`src/rtl/eth_tx_pkg.sv`:
```
// Shared constants for the Ethernet transmit MMIO window: register offsets,
// STAT bit positions and the position of the end-of-frame flag in DATA writes.
package eth_tx_pkg;

  localparam logic [31:0] DATA_OFS = 32'd0;
  localparam logic [31:0] STAT_OFS = 32'd4;

  localparam int STAT_EMPTY     = 0;
  localparam int STAT_FULL      = 1;
  localparam int STAT_VALID     = 2;
  localparam int STAT_OVF       = 3;
  localparam int STAT_COUNT_LSB = 8;

  localparam int LAST_BIT = 8;

  // Assembles the STAT read word from its individual fields.
  function automatic logic [31:0] packStatus(input logic [7:0] count,
                                             input logic ovf,
                                             input logic valid,
                                             input logic full,
                                             input logic empty);
    logic [31:0] word;
    word = '0;
    word[STAT_COUNT_LSB +: 8] = count;
    word[STAT_OVF]            = ovf;
    word[STAT_VALID]          = valid;
    word[STAT_FULL]           = full;
    word[STAT_EMPTY]          = empty;
    return word;
  endfunction

endpackage

```
`src/rtl/sync_fifo.sv`:
```
// Single-clock FIFO with show-ahead head output, occupancy count and a
// synchronous flush that takes priority over any push or pop in the same cycle.
module sync_fifo #(
  parameter int DEPTH = 16,
  parameter int AW    = 4,
  parameter int WIDTH = 9
) (
  input  logic             clk,
  input  logic             rst_n,
  input  logic             push_i,
  input  logic             pop_i,
  input  logic             flush_i,
  input  logic [WIDTH-1:0] din_i,
  output logic [WIDTH-1:0] dout_o,
  output logic [AW:0]      count_o,
  output logic             full_o,
  output logic             empty_o
);

  localparam logic [AW-1:0] PTR_ONE  = {{(AW-1){1'b0}}, 1'b1};
  localparam logic [AW:0]   CNT_ONE  = {{AW{1'b0}}, 1'b1};
  localparam logic [AW:0]   CNT_FULL = (AW+1)'(DEPTH);

  logic [WIDTH-1:0] mem_q [DEPTH];
  logic [AW-1:0]    wr_q, wr_d;
  logic [AW-1:0]    rd_q, rd_d;
  logic [AW:0]      count_q, count_d;
  logic             doPush, doPop;

  assign full_o  = (count_q == CNT_FULL);
  assign empty_o = (count_q == '0);
  assign count_o = count_q;
  assign dout_o  = mem_q[rd_q];

  assign doPush = push_i & ~full_o & ~flush_i;
  assign doPop  = pop_i & ~empty_o & ~flush_i;

  // Next pointers and count; flush wins, otherwise push and pop act independently.
  always_comb begin
    wr_d    = wr_q;
    rd_d    = rd_q;
    count_d = count_q;
    if (flush_i) begin
      wr_d    = '0;
      rd_d    = '0;
      count_d = '0;
    end else begin
      if (doPush) wr_d = wr_q + PTR_ONE;
      if (doPop)  rd_d = rd_q + PTR_ONE;
      if (doPush && !doPop)      count_d = count_q + CNT_ONE;
      else if (doPop && !doPush) count_d = count_q - CNT_ONE;
    end
  end

  // Pointer and count registers.
  always_ff @(posedge clk or negedge rst_n) begin
    if (!rst_n) begin
      wr_q    <= '0;
      rd_q    <= '0;
      count_q <= '0;
    end else begin
      wr_q    <= wr_d;
      rd_q    <= rd_d;
      count_q <= count_d;
    end
  end

  // Storage array; contents are only meaningful between rd and wr pointers, so no reset.
  always_ff @(posedge clk) begin
    if (doPush) mem_q[wr_q] <= din_i;
  end

endmodule

```
`src/rtl/eth_tx_mmio.sv`:
```
// CPU-facing transmit window: DATA writes queue bytes, STAT reports/flushes,
// and bytes are released to the transmitter store-and-forward (whole frame or full FIFO).
module eth_tx_mmio
  import eth_tx_pkg::*;
#(
  parameter logic [31:0] BASE_ADDR = 32'h1081_0000,
  parameter int          DEPTH     = 16,
  parameter int          AW        = 4
) (
  input  logic        clk,
  input  logic        rst_n,
  input  logic [31:0] addr,
  input  logic        cs,
  input  logic        sig_w,
  input  logic        sig_r,
  input  logic [31:0] wdata,
  output logic [31:0] rdata,
  output logic [7:0]  tx_data,
  output logic        tx_last,
  output logic        tx_valid,
  input  logic        tx_ready
);

  localparam logic [AW:0] FP_ONE = {{AW{1'b0}}, 1'b1};

  logic        hitData, hitStat;
  logic        dataWr, statRd, flush;
  logic        pushOk, popFire;
  logic [8:0]  head;
  logic [AW:0] count;
  logic        full, empty;
  logic [AW:0] framesPending_q, framesPending_d;
  logic        ovf_q, ovf_d;
  logic        unusedWdata;

  assign hitData = cs & (addr == BASE_ADDR + DATA_OFS);
  assign hitStat = cs & (addr == BASE_ADDR + STAT_OFS);
  assign dataWr  = hitData & sig_w;
  assign statRd  = hitStat & sig_r;
  assign flush   = hitStat & sig_w & wdata[0];
  assign pushOk  = dataWr & ~full;
  assign popFire = tx_valid & tx_ready;

  assign unusedWdata = ^wdata[31:LAST_BIT+1];

  sync_fifo #(
    .DEPTH (DEPTH),
    .AW    (AW),
    .WIDTH (9)
  ) u_fifo (
    .clk     (clk),
    .rst_n   (rst_n),
    .push_i  (dataWr),
    .pop_i   (popFire),
    .flush_i (flush),
    .din_i   (wdata[LAST_BIT:0]),
    .dout_o  (head),
    .count_o (count),
    .full_o  (full),
    .empty_o (empty)
  );

  // Release gate plus head presentation; the head is forced to zero when nothing is stored.
  always_comb begin
    tx_valid = ~empty & ((framesPending_q != '0) | full);
    tx_data  = empty ? 8'h00 : head[7:0];
    tx_last  = empty ? 1'b0 : head[LAST_BIT];
  end

  // Complete-frame tally and sticky overflow flag (cleared by a STAT read unless re-set).
  always_comb begin
    framesPending_d = framesPending_q;
    ovf_d           = ovf_q;
    if (flush) begin
      framesPending_d = '0;
    end else begin
      if ((pushOk && wdata[LAST_BIT]) && !(popFire && head[LAST_BIT]))
        framesPending_d = framesPending_q + FP_ONE;
      else if (!(pushOk && wdata[LAST_BIT]) && (popFire && head[LAST_BIT]))
        framesPending_d = framesPending_q - FP_ONE;
    end
    if (dataWr && full) ovf_d = 1'b1;
    else if (statRd)    ovf_d = 1'b0;
  end

  // Frame tally and overflow registers.
  always_ff @(posedge clk or negedge rst_n) begin
    if (!rst_n) begin
      framesPending_q <= '0;
      ovf_q           <= 1'b0;
    end else begin
      framesPending_q <= framesPending_d;
      ovf_q           <= ovf_d;
    end
  end

  // Read mux: only a STAT read returns data, everything else reads as zero.
  always_comb begin
    rdata = '0;
    if (statRd) rdata = packStatus(8'(count), ovf_q, tx_valid, full, empty);
  end

endmodule

```
`config.mk`:
```
export PLATFORM = asap7
export DESIGN_NAME = eth_tx_mmio
export DESIGN_NICKNAME = d
export VERILOG_FILES = /design/src/rtl/eth_tx_pkg.sv /design/src/rtl/sync_fifo.sv /design/src/rtl/eth_tx_mmio.sv
export SDC_FILE = /design/constraint.sdc
export NUM_CORES = 1
export LEC_CHECK = 0
export BUFFER_PORTS_ARGS = -buffer_cell BUFx2_ASAP7_75t_R
export CAP_MARGIN = 25
export CORE_UTILIZATION = 50
export CORNER = BC
export CTS_CLUSTER_SIZE = 24
export DETAILED_ROUTE_END_ITERATION = 16
export PLACE_DENSITY = 0.77
export SYNTH_ARGS = -nofsm -noshare
export SYNTH_HDL_FRONTEND = slang
export SYNTH_SLANG_ARGS = --single-unit
```
`constraint.sdc`:
```
# times in ps, capacitances in fF
create_clock -name clk -period 930 [get_ports clk]
set_input_delay 139.5 -clock clk [delete_from_list [all_inputs] [get_ports clk]]
set_output_delay 139.5 -clock clk [all_outputs]
set_load 1 [all_outputs]
```
# After elaboration in Yosys (flattened, before gate mapping)
# Memory sizes are Yosys's and may differ from the RTL's.
# Index checks and enable logic that the tools add are counted.
# totals
inputBits	70
regBits	19
mem_count	1
out_inout_bits	42
mem_bits_rw	144
elab_cells	66
# memory_table
name	depth	width	rd	rd_ports_with_merged_regs	wr	line_no	source
u_fifo.mem_q	16	9	1	0	1	sync_fifo.sv:24	logic [WIDTH-1:0] mem_q [DEPTH];
# classes
bitwise	16
muxes	17
n_eq_ne	3
addsub	6
reduce_logical	18
# ops
operator	count
equality test 32 x 29 -> 1 bit, second input constant	2
two-way mux 5 bit	6
two-way mux 4 bit	4
two-way mux 13 bit	1
bitwise AND 1 bit	12
adder 5 x 1 -> 5 bit, second input constant	2
subtractor 5 x 1 -> 5 bit, second input constant	2
adder 4 x 1 -> 4 bit, second input constant	2
two-way mux 8 bit	1
logical AND 1 bit	7
nonzero test 2 bit	3
nonzero test 3 bit	2
equality test 5 bit, second input constant	1
logical NOT 5 bit	1
two-way mux 1 bit	5
nonzero test 5 bit	1
logical NOT 1 bit	4
NOT 1 bit	3
OR 1 bit	1

# Logic depth before layout (Yosys ltp)
# Gate-level depths: netlist of the first run.
# logic_depth
word_depth	11
depth_mapped	15
ltp_nobuf	12

# Cells and area by module
# A second synthesis of the first run with hierarchy kept.
# unflattened
cells_unflattened	920
area_unflattened_um2	124.003
# by_module_without_submodules
mod	cells_each	n_inst	area_per_inst_um2	seq_area_each_um2
sync_fifo	788	1	110.356	46.918
eth_tx_mmio	132	1	13.647	2.274

# Worst setup path before layout of the first run
# No wires, ideal clock.
# synth_path
path_type	input-to-output
start	input addr[8]
end	output rdata[2]
path_buffers	2
required_ps	790.5
arrival_time_ps	311.1
cell_stages	8
slack_ps	479.4
cell_sequence	OR4x1 -> OR5x1 -> OR4x1 -> BUFx6f -> OR3x1 -> BUFx2 -> INVx1 -> AND2x2
# synth_between
elab_chain_len	4
# synth_lines
element	line_no	source
from (decl)	eth_tx_mmio.sv:12	input logic [31:0] addr,
equality test 32 x 29 -> 1 bit	eth_tx_mmio.sv:37	assign hitStat = cs & (addr == BASE_ADDR + STAT_OFS);
bitwise AND 1 bit	eth_tx_mmio.sv:37	
bitwise AND 1 bit	eth_tx_mmio.sv:39	assign statRd = hitStat & sig_r;
two-way mux 13 bit	eth_tx_mmio.sv:100	if (statRd) rdata = packStatus(8'(count), ovf_q, tx_valid, full, empty);
to (decl)	eth_tx_mmio.sv:17	output logic [31:0] rdata,
# No other way between the ends.

# Worst setup path after layout of the first run
# layout_path
start	register u_fifo.rd_q[0]
end	output tx_data[2]
# layout_between
elab_chain_len	2
# layout_lines
element	line_no	source
from (decl)	sync_fifo.sv:26	logic [AW-1:0] rd_q, rd_d;
from (signal assigned)	sync_fifo.sv:63	rd_q <= rd_d;
memory (16 x 9 bit)	n/a	
two-way mux 8 bit	eth_tx_mmio.sv:66	tx_data = empty ? 8'h00 : head[7:0];
to (decl)	eth_tx_mmio.sv:18	output logic [7:0] tx_data,
# No other way between the ends.

==> impl_results.md, run 1 <==
- Status: finished clean
- Max-capacitance violation count: 0
- DRC viols: 0
- Clock sinks: 163
- CP peak stage delay: 84 ps
- Most frequent cells in the layout: 176 x OA21x2, 174 x NAND2x1, 144 x DFFHQNx1
- Gr ovfl total: 0
- CTS buffer count: 17
- DRT iter0 DRCs: 163
- Largest net degree at the start of global routing: 105
- Share of cells above drive strength 1: approximately two fifths
- Final WL: 2366 um
- Cells after synthesis: 990
- DR vias/cell: 7.382
- YS warnings: 1
- 1st-pass router iterations: 3
- Later-pin clock latency in the skew report: 63 ps
- Core area: 249.5 um^2
- Worst-margin pin slew: roughly 250 ps
- Critical Path Most Common Cell: INVx1
- Worst setup SP type: flip-flop
- Total die area: 324.1 um^2
- Setup Skew: 4.134 ps
- Tmin final: approximately 550 ps
- Setup TNS: 0 ps
- Post-route clock period utilization: between 50% and 60%
- Sequential element share of the synthesized area: 38.42%
- Remaining antenna violation count: 0
- Final Max Slew Viols: 0
- Critical Path AT: 406 ps
- CP Cell Sequence: BUFx6f, INVx1, BUFx12f, AO21x1, OR2x2, OA211x2, OR3x1, INVx1, OA21x2, BUFx2
- First-pass GRT wire length: between 3000 and 4000 um
- Worst EP required: approximately 800 ps
- Row count: 58
- WHS: around 44 ps
- Clk root buf: BUFx4
- Worst setup path class: reg2out
- H-tree depth: 4
- Distinct cells, synth: 37
- Vias in the first global route: 7505
- IO Port Bufs: 65
- Clock-pin slew on the worst setup and hold paths: 13 ps
- Worst Hold Class: reg2reg
- Lkg Pwr: 97.42 nW
- Routed via count: 8430
- Largest delay share family, worst path: buffers and inverters
- Setup Fix Bufs, Post-CTS: 0
- Final setup viols: 0
- CP max-delay cell: INVx1
- Cts hold-fix bufs: 0
- Die height: 18.00 um
- GR Util All Layers: 8.824%
- Pwr Total: ~0.00052 W
- Post-Syn Area: 128.1 um^2
- Antenna cell count: 0
- Average instance area after synthesis: 0.1293 um^2
- # IOs: 112
- Yosys reg bits: approximately 160
- Post-DP HPWL: 1543 um
- Initial core utilization: 51.33%
- Critical Path Fanout Max: 104
- Fillers: 1286
- CTS resizes: 0
- Buf+Inv Stages, Crit Path: 5
- CP Capture Type: primary output
- Worst-case clock buffer depth: 2
- RSZ-0062 raised after global routing: false
- CTS tree: built
- Synthesis-to-finish area growth: 3.734%
- Max Clock Freq: 1834 MHz
- Routed WL per cell: 2.072 um
- Most common cell after layout, fill and taps aside: OA21x2
- PwrDens: 3928 mW/mm^2
- Die width: roughly 18 um
- RePlAce Congestion: 0.5455
- Worst VDD drop: around 0.0019 V
- Final Hold Violating Endpoints: 0
- Final core occ: 53.25%
- Rel. slew slack: between 20% and 30%
- Final-stage net count: approximately 1100
[registers in the layout (all words and copies together), names as in the netlist]
name,cells
u_fifo.mem_q,144
framesPending_q,5
u_fifo.count_o,5
u_fifo.rd_q,4
u_fifo.wr_q,4
ovf_q,1
[layer usage]
metal / wire (um) / GRT usage [%]
M5: 95 / 2.561
M6: 0 / 0
M4: 207 / 2.381
M2: 946 / 21.29
M7: 0 / 0
M3: 1116 / 17.04
[cells by family (layout without fill, tap and decap cells)]
| family | after synthesis | in the layout | share of synthesized area [%] |
|---|---|---|---|
| flops | 163 | 163 | 38.42 |
| compound gates | 286 | 286 | 23.01 |
| buf+inv | 169 | 165 | 10.91 |
| other cells | 2 | 42 | 0.06831 |
| fa+ha+maj | 4 | 4 | 0.5807 |
| simple gates | 360 | 360 | 26.27 |
| xor+xnor | 6 | 6 | 0.7515 |
[synth_stat cells, drive strengths merged]
| library cell | count | area share [%] |
|---|---|---|
| BUF | 106 | 8.8 |
| OR3 | 27 | 1.9 |
| AO221 | 1 | 0.11 |
| OA211 | 43 | 3.9 |
| DFFASRHQN | 19 | 5.6 |
| NAND2 | 182 | 13 |
| TIELO | 1 | 0.034 |
| OR5 | 11 | 1.0 |
| AO21 | 51 | 3.5 |
| NAND3 | 2 | 0.25 |
| OR2 | 19 | 1.6 |
| OA21 | 176 | 14 |
| XNOR2 | 4 | 0.50 |
| FA | 3 | 0.48 |
| XOR2 | 2 | 0.25 |
| INV | 63 | 2.2 |
| OA33 | 1 | 0.11 |
| MAJ | 1 | 0.10 |
| AND4 | 4 | 0.32 |
| AND2 | 52 | 3.6 |
| AND3 | 17 | 1.2 |
| DFFHQN | 144 | 33 |
| OAI21 | 10 | 0.91 |
| TIEHI | 1 | 0.034 |
| NOR2 | 16 | 1.1 |
| OA31 | 1 | 0.17 |
| AOI21 | 2 | 0.18 |
| AO32 | 1 | 0.091 |
| OR4 | 24 | 1.9 |
| NOR3 | 6 | 0.75 |
[layout make-up]
cell class                      instances  area (um^2)  share of cell area [%]
Multi-Input combinational cell        656        64.81                   48.79
Clock buffer                           26        4.986                   3.754
Sequential cell                       163        49.19                   37.03
Inverter                               63        2.756                   2.074
Tap cell                              116        3.383                   2.546
Clock inverter                          6       0.4666                  0.3512
Timing Repair Buffer                   70        5.409                   4.072
Tie cell                               42        1.837                   1.383
[per-stage QoR]
stage	instance area, um^2	worst slack (ps)	cells
after floorplan	129.8	479.4	1030
after global placement	127.1	427.8	1109
after detailed placement	127.4	437.2	1110
after CTS	132.8	394.9	1142
after global routing	132.8	379.4	1142
final	132.8	384.9	1142
[where the power goes]
group           total, W   switching, W  internal (W)
sequential      0.000254  0.00000000594      0.000254
combinational  0.0000127     0.00000859    0.00000400
clock           0.000255       0.000104      0.000151
total           0.000522       0.000113      0.000409
[path summary, 6_finish.rpt]
kind                                           from                   to  slack (ps)  depth (start not counted)
worst max-delay path                 u_fifo.rd_q[0]           tx_data[2]         385                         10
worst min-delay path            u_fifo.mem_q[14][4]  u_fifo.mem_q[14][4]          44                          2
worst max register to register       u_fifo.rd_q[1]   framesPending_q[3]         487                         14
worst min register to register  u_fifo.mem_q[14][4]  u_fifo.mem_q[14][4]          44                          2
max in group asynchronous                     rst_n       u_fifo.wr_q[2]         827                          1
min in group asynchronous                     rst_n   framesPending_q[4]          84                          1
[tightest hold or removal path, delay by kind of cell, from the launching register on]
| kind | cells | cell delay, ps |
|---|---|---|
| compound gates | 1 | 11 |
| simple gates | 1 | 7 |
| flops | 1 | 38 |
No activity file was read; power rests on OpenSTA's default activity.
==> inputs of run 2 (changes only) <==
clock period = 534 ps   (was 930 ps; I/O delays follow)
==> run 2 against run 1 <==
Net effect: first-iteration DRC count rose by 15%; count of clock-buffer cells in the layout fell by 4; final area rose by 0.43%; total power rose by 81%; utilization rose by 0.23 points; clock power rose by 88%; critical endpoint is now tx_data[3]; largest power group unchanged.
==> impl_results.md, run 2 (synthesized netlist as in run 1, its figures left out) <==
- Biggest register: u_fifo.mem_q
- Final Max Slew Viols: 0
- DRC viols: 0
- IO Port Bufs: between 60 and 70
- Worst setup path class: reg2out
- Vias in the first global route: 7725
- Tmin final: a little over 400 ps
- CP Capture Type: primary output
- RR Endpoint: framesPending_q[3]
- Final core occ: approximately 53%
- Max reg flops: 144
- Die width: 18.00 um
- Post-DP HPWL: 1571 um
- Most common cell after layout, fill and taps aside: OA21x2
- Lkg Pwr: 97.57 nW
- Worst Hold Class: in2async
- DRT iter0 DRCs: 188
- Clk root buf: BUFx4
- RePlAce Congestion: 0.5407
- PwrDens: 7072 mW/mm^2
- First-pass GRT wire length: around 3700 um
- Worst slack, placed: roughly 130 ps
- M4 routed WL: 218 um
- GR Util All Layers: 8.807%
- Worst setup margin: ~120 ps
- Placed Instance Area: 127.2 um^2
- RSZ-0062 raised after global routing: false
- Worst EP required: between 400 and 500 ps
- Gr ovfl total: 0
- Setup TNS: 0 ps
- R2r startpoint: u_fifo.count_o[3]
- Later-pin clock latency in the skew report: 65 ps
- Cts hold-fix bufs: 0
- Worst setup SP type: flip-flop
- Row count: 58
- Status: finished clean
- Max Clock Freq: 2424 MHz
- Share of cells above drive strength 1: 39.96%
- Core area: 249.5 um^2
- Worst-case clock buffer depth: 2
- # IOs: 112
- Critical Path Fanout Max: 33
- Clock-pin slew on the worst setup and hold paths: 14 ps
- Final setup viols: 0
- Remaining antenna violation count: 0
- Die height: 18.00 um
- Antenna cell count: 0
- Worst-margin pin slew: roughly 180 ps
- Wl on M2: 911 um
- Rel. slew slack: a little over two fifths
- 1st-pass router iterations: 4
- Routed WL per cell: 2.072 um
- Setup Skew: 5.968 ps
- Largest net degree at the start of global routing: about 100
- H-tree depth: 4
- Most frequent cells in the layout: 176 x OA21x2, 174 x NAND2x1, 144 x DFFHQNx1
- Finished Cell Area: 133.4 um^2
- Clock sinks: 163
- Final WL: 2366 um
- DR vias/cell: 7.379
- Initial core utilization: roughly half
- Final-stage net count: 1086
- Post-route clock period utilization: 77.27%
- Critical Path AT: ~330 ps
- Max-capacitance violation count: 0
- CTS tree: built
- Final Hold Violating Endpoints: 0
- CTS resizes: 0
- Total die area: 324.1 um^2
- Setup Fix Bufs, Post-CTS: 0
- Routed via count: 8427
- R2r worst-path depth: 12
- Synthesis-to-finish area growth: 4.179%
- Flop2flop setup slack: 139 ps
- WL M3: approximately 1100 um
- Worst VDD drop: 0.004608 V
- CTS buffer count: 17
-- run 2: cell count changes in the layout (fill, tap and decap cells not counted) --
cell / previous run / this run
BUFx2: 69 / 65
INVx6: 0 / 3
BUFx12f: 1 / 0
BUFx24: 2 / 3
BUFx3: 3 / 4
BUFx4: 2 / 1
CKINVDCx5p33: 0 / 1
INVx3: 5 / 4
INVx5: 1 / 2
-- run 2: worst max-delay path: stages (launching register included) --
cell	delay, ps
DFFASRHQNx1	46
INVx1	66
AO21x1	38
OR2x2	17
OA211x2	25
OR3x1	24
INVx1	11
OA21x2	17
BUFx2	14
-- run 2: how the worst max path moves through the flow --
stage	start	endpoint	slack (ps)	cells past startpoint
after CTS	u_fifo.rd_q[0]	tx_data[0]	128	8
after global placement	addr[8]	u_fifo.count_o[3]	135	11
after global routing	u_fifo.rd_q[0]	tx_data[6]	116	8
after floorplan	addr[8]	u_fifo.count_o[3]	174	12
final	u_fifo.rd_q[0]	tx_data[3]	121	8
after detailed placement	addr[8]	u_fifo.count_o[3]	131	12
-- run 2: routing by layer --
layer / track usage (%) / part of all wire (%) / up-vias
M3: 17.53 / 48 / 467
M7: 0 / 0 / -
M2: 20.69 / 39 / 4577
M1: - / - / 3287
M6: 0 / 0 / 0
M5: 2.573 / 4.1 / 0
M4: 2.260 / 9.2 / 96
-- run 2: power by group --
group,internal (W),switching (W)
Clock,0.000282,0.000198
Combinational,0.00000696,0.0000150
Sequential,0.000442,0.0000000106
-- run 2: cell type report --
type | instances | area, um^2
fill | 1267 | 116.1
multi-input combinational | 656 | 64.81
sequential | 163 | 49.19
timing repair buffer | 70 | 5.234
clock buffer | 22 | 5.030
tap | 116 | 3.383
inverter | 63 | 2.756
tie | 42 | 1.837
clock inverter | 10 | 1.166
-- run 2: through the flow --
stage | std cells | total power, W | hold slack, ps
after floorplan | 1030 | 0.0004708 | 42.84
after global placement | 1110 | 0.0004790 | 43.97
after detailed placement | 1110 | 0.0004791 | 43.80
after CTS | 1142 | 0.0009459 | 23.93
after global routing | 1142 | 0.0009606 | 18.34
final | 1142 | 0.0009435 | 19.38
==> inputs of run 3 (changes only) <==
ABC_AREA = 1   (was unset)
clock period = 430 ps   (was 534 ps; I/O delays follow)
==> run 3 against run 2 <==
Net effect: combinational power rose to 41 times the previous value; clock skew down 1.8 ps; die area is 2.4% higher; critical path type unchanged; highest routed layer unchanged.
==> impl_results.md, run 3 <==
- Status: finished clean
- Routed WL per cell: 2.295 um
- Post-Syn Area: 131.5 um^2
- Finished Cell Area: 141.6 um^2
- Most frequent cells after synthesis: 144 x AO21x1, 144 x DFFHQNx1, 107 x INVx1
- Worst Hold Class: in2async
- Max Clock Freq: ~2500 MHz
- Die width: 18.21 um
- Setup Skew: 4.155 ps
- Final-stage net count: 1153
- Antenna cell count: 0
- Worst-margin pin slew: 147.5 ps
- Tmin final: approximately 410 ps
- H-tree depth: 4
- Average instance area after synthesis: roughly 0.13 um^2
- Cts hold-fix bufs: 0
- Switch share: 34.94%
- Cell Count Post-Placement: 1179
- CTS tree: built
- Critical Path AT: ~340 ps
- Sequential element share of the synthesized area: 37.42%
- Worst EP required: 366 ps
- Comb pwr share: about two fifths
- Final Max Slew Viols: 0
- Lkg Pwr: 87.58 nW
- Die height: about 18 um
- Gr ovfl total: 0
- YS warnings: 1
- RSZ-0062 raised after global routing: false
- Placed Instance Area: 134.1 um^2
- Clock sinks: 163
- Worst VDD drop: 0.006984 V
- Synthesis-to-finish area growth: 7.753%
- Largest cells by area after synthesis: DFFHQNx1 32%, AO21x1 9.6%, AND5x1 7.0%
- # IOs: 112
- Post-route clock period utilization: 94.62%
- Storage cell area: ~50 um^2
- Worst-case clock buffer depth: 2
- CTS resizes: 0
- Top FF cell, synth: DFFHQNx1
- M2 Usage GRT: 24.23%
- Final std cells w/o fill: 1211
- Distinct cells, synth: 41
- Largest area contributor in the netlist: DFFHQNx1
- PwrDens: ~15000 mW/mm^2
- Clock-pin slew on the worst setup and hold paths: 14 ps
- Multi-input logic area: 68.13 um^2
- DR vias/cell: 7.683
- CTS buffer count: 17
- NetSw: 0.0007531 W
- Rel. slew slack: 53.90%
- M3 Resource Use GR: approximately a fifth
- Final setup viols: 0
- Post-DP HPWL: 1852 um
- CP Capture Type: primary output
- Remaining antenna violation count: 0
- Clock share of power: 28.9%
- Row count: 59
- Yosys top cell area share: 31.94%
- Worst setup path class: reg2out
- Total die area: 331.8 um^2
- Routed via count: ~9300
- Final WL: 2779 um
- RePlAce Congestion: 0.5748
- Largest net degree at the start of global routing: 50
- WHS: about 7 ps
- Share of cells above drive strength 1: 21.13%
- IO Port Bufs: 65
- Later-pin clock latency in the skew report: 64 ps
- Critical Path Fanout Max: 49
- 1st-pass router iterations: 4
- Clk root buf: BUFx4
- GR Util All Layers: 10.33%
- DRT iter0 DRCs: 208
- Cell-internal power: between 0.001 and 0.0015 W
- Cells after synthesis: 1044
- Max reg flops: around 140
- Reg power frac: 29.1%
- Max-capacitance violation count: 0
- Final core occ: around 55%
- Vias in the first global route: between 8000 and 9000
- Setup Fix Bufs, Post-CTS: 0
- Setup TNS: 0 ps
- Initial core utilization: 51.11%
- Yosys reg bits: 163
- Core area: 257.2 um^2
- Most frequent cells in the layout: 144 x AO21x1, 144 x DFFHQNx1, 107 x INVx1
- DRC viols: 0
- Grt M4 use: 3.910%
- Asr flop ratio synth: 11.66%
- Worst setup SP type: flip-flop
- Final Hold Violating Endpoints: 0
- Biggest register: u_fifo.mem_q
- GR peak layer: M2
- Fillers: 1300
- First-pass GRT wire length: 4348 um
run 3: kinds of logic (layout without fill, tap and decap cells):
family	after synthesis	count (layout)	synth area share [%]
compound gates	335	335	26.51
xor+xnor	9	9	1.109
fa+ha+maj	3	3	0.4658
buf+inv	221	230	10.68
flops	163	163	37.42
other cells	2	42	0.06655
simple gates	311	311	23.75
run 3: worst max-delay path, stage by stage (launching register included):
cell         delay [ps]
DFFASRHQNx1          46
BUFx3                49
NOR2x1               17
INVx1                53
BUFx3                30
OA21x2               17
AO221x1              27
AOI21x1              10
BUFx2                16
run 3: layout make-up:
type	instances	share of cell area [%]
Multi-Input combinational cell	658	48.10
Sequential cell	163	34.73
Timing Repair Buffer	85	4.581
Clock buffer	22	3.634
Inverter	113	3.561
Tap cell	118	2.429
Clock inverter	10	1.668
Tie cell	42	1.297
run 3: layer usage:
metal / routed length [um] / vias to the layer above
M7: 0 / -
M6: 0 / 0
M5: 59 / 0
M4: 384 / 68
M3: 1318 / 647
M2: 1017 / 4978
M1: - / 3611
run 3: path summary, 6_finish.rpt:
kind                                     start             endpoint  slack, ps  depth (start not counted)
min                                      rst_n    u_fifo.count_o[2]          7                          1
min reg2reg                u_fifo.mem_q[12][0]  u_fifo.mem_q[12][0]         34                          1
min in group clk                      tx_ready       u_fifo.rd_q[0]         30                          3
max                             u_fifo.rd_q[0]           tx_data[7]         23                          8
max in group asynchronous                rst_n   framesPending_q[4]        402                          1
max reg2reg                     u_fifo.rd_q[0]   framesPending_q[3]         84                         13
run 3: stage by stage:
step / worst slack, ps / power, W
finish: 23.12 / 0.002156
global route: 3.837 / 0.002214
global placement: 88.80 / 0.001542
floorplan: 106.0 / 0.001403
detailed placement: 88.11 / 0.001548
CTS: 19.74 / 0.002156
run 3: power groups by stage:
| stage | registers, W | clock network [W] | logic [W] |
|---|---|---|---|
| after floorplan | 0.000643 | 0 | 0.000760 |
| after global routing | 0.000627 | 0.000642 | 0.000944 |
| final | 0.000627 | 0.000624 | 0.000905 |
| after CTS | 0.000627 | 0.000624 | 0.000905 |
| after detailed placement | 0.000646 | 0 | 0.000903 |
| after global placement | 0.000645 | 0 | 0.000897 |
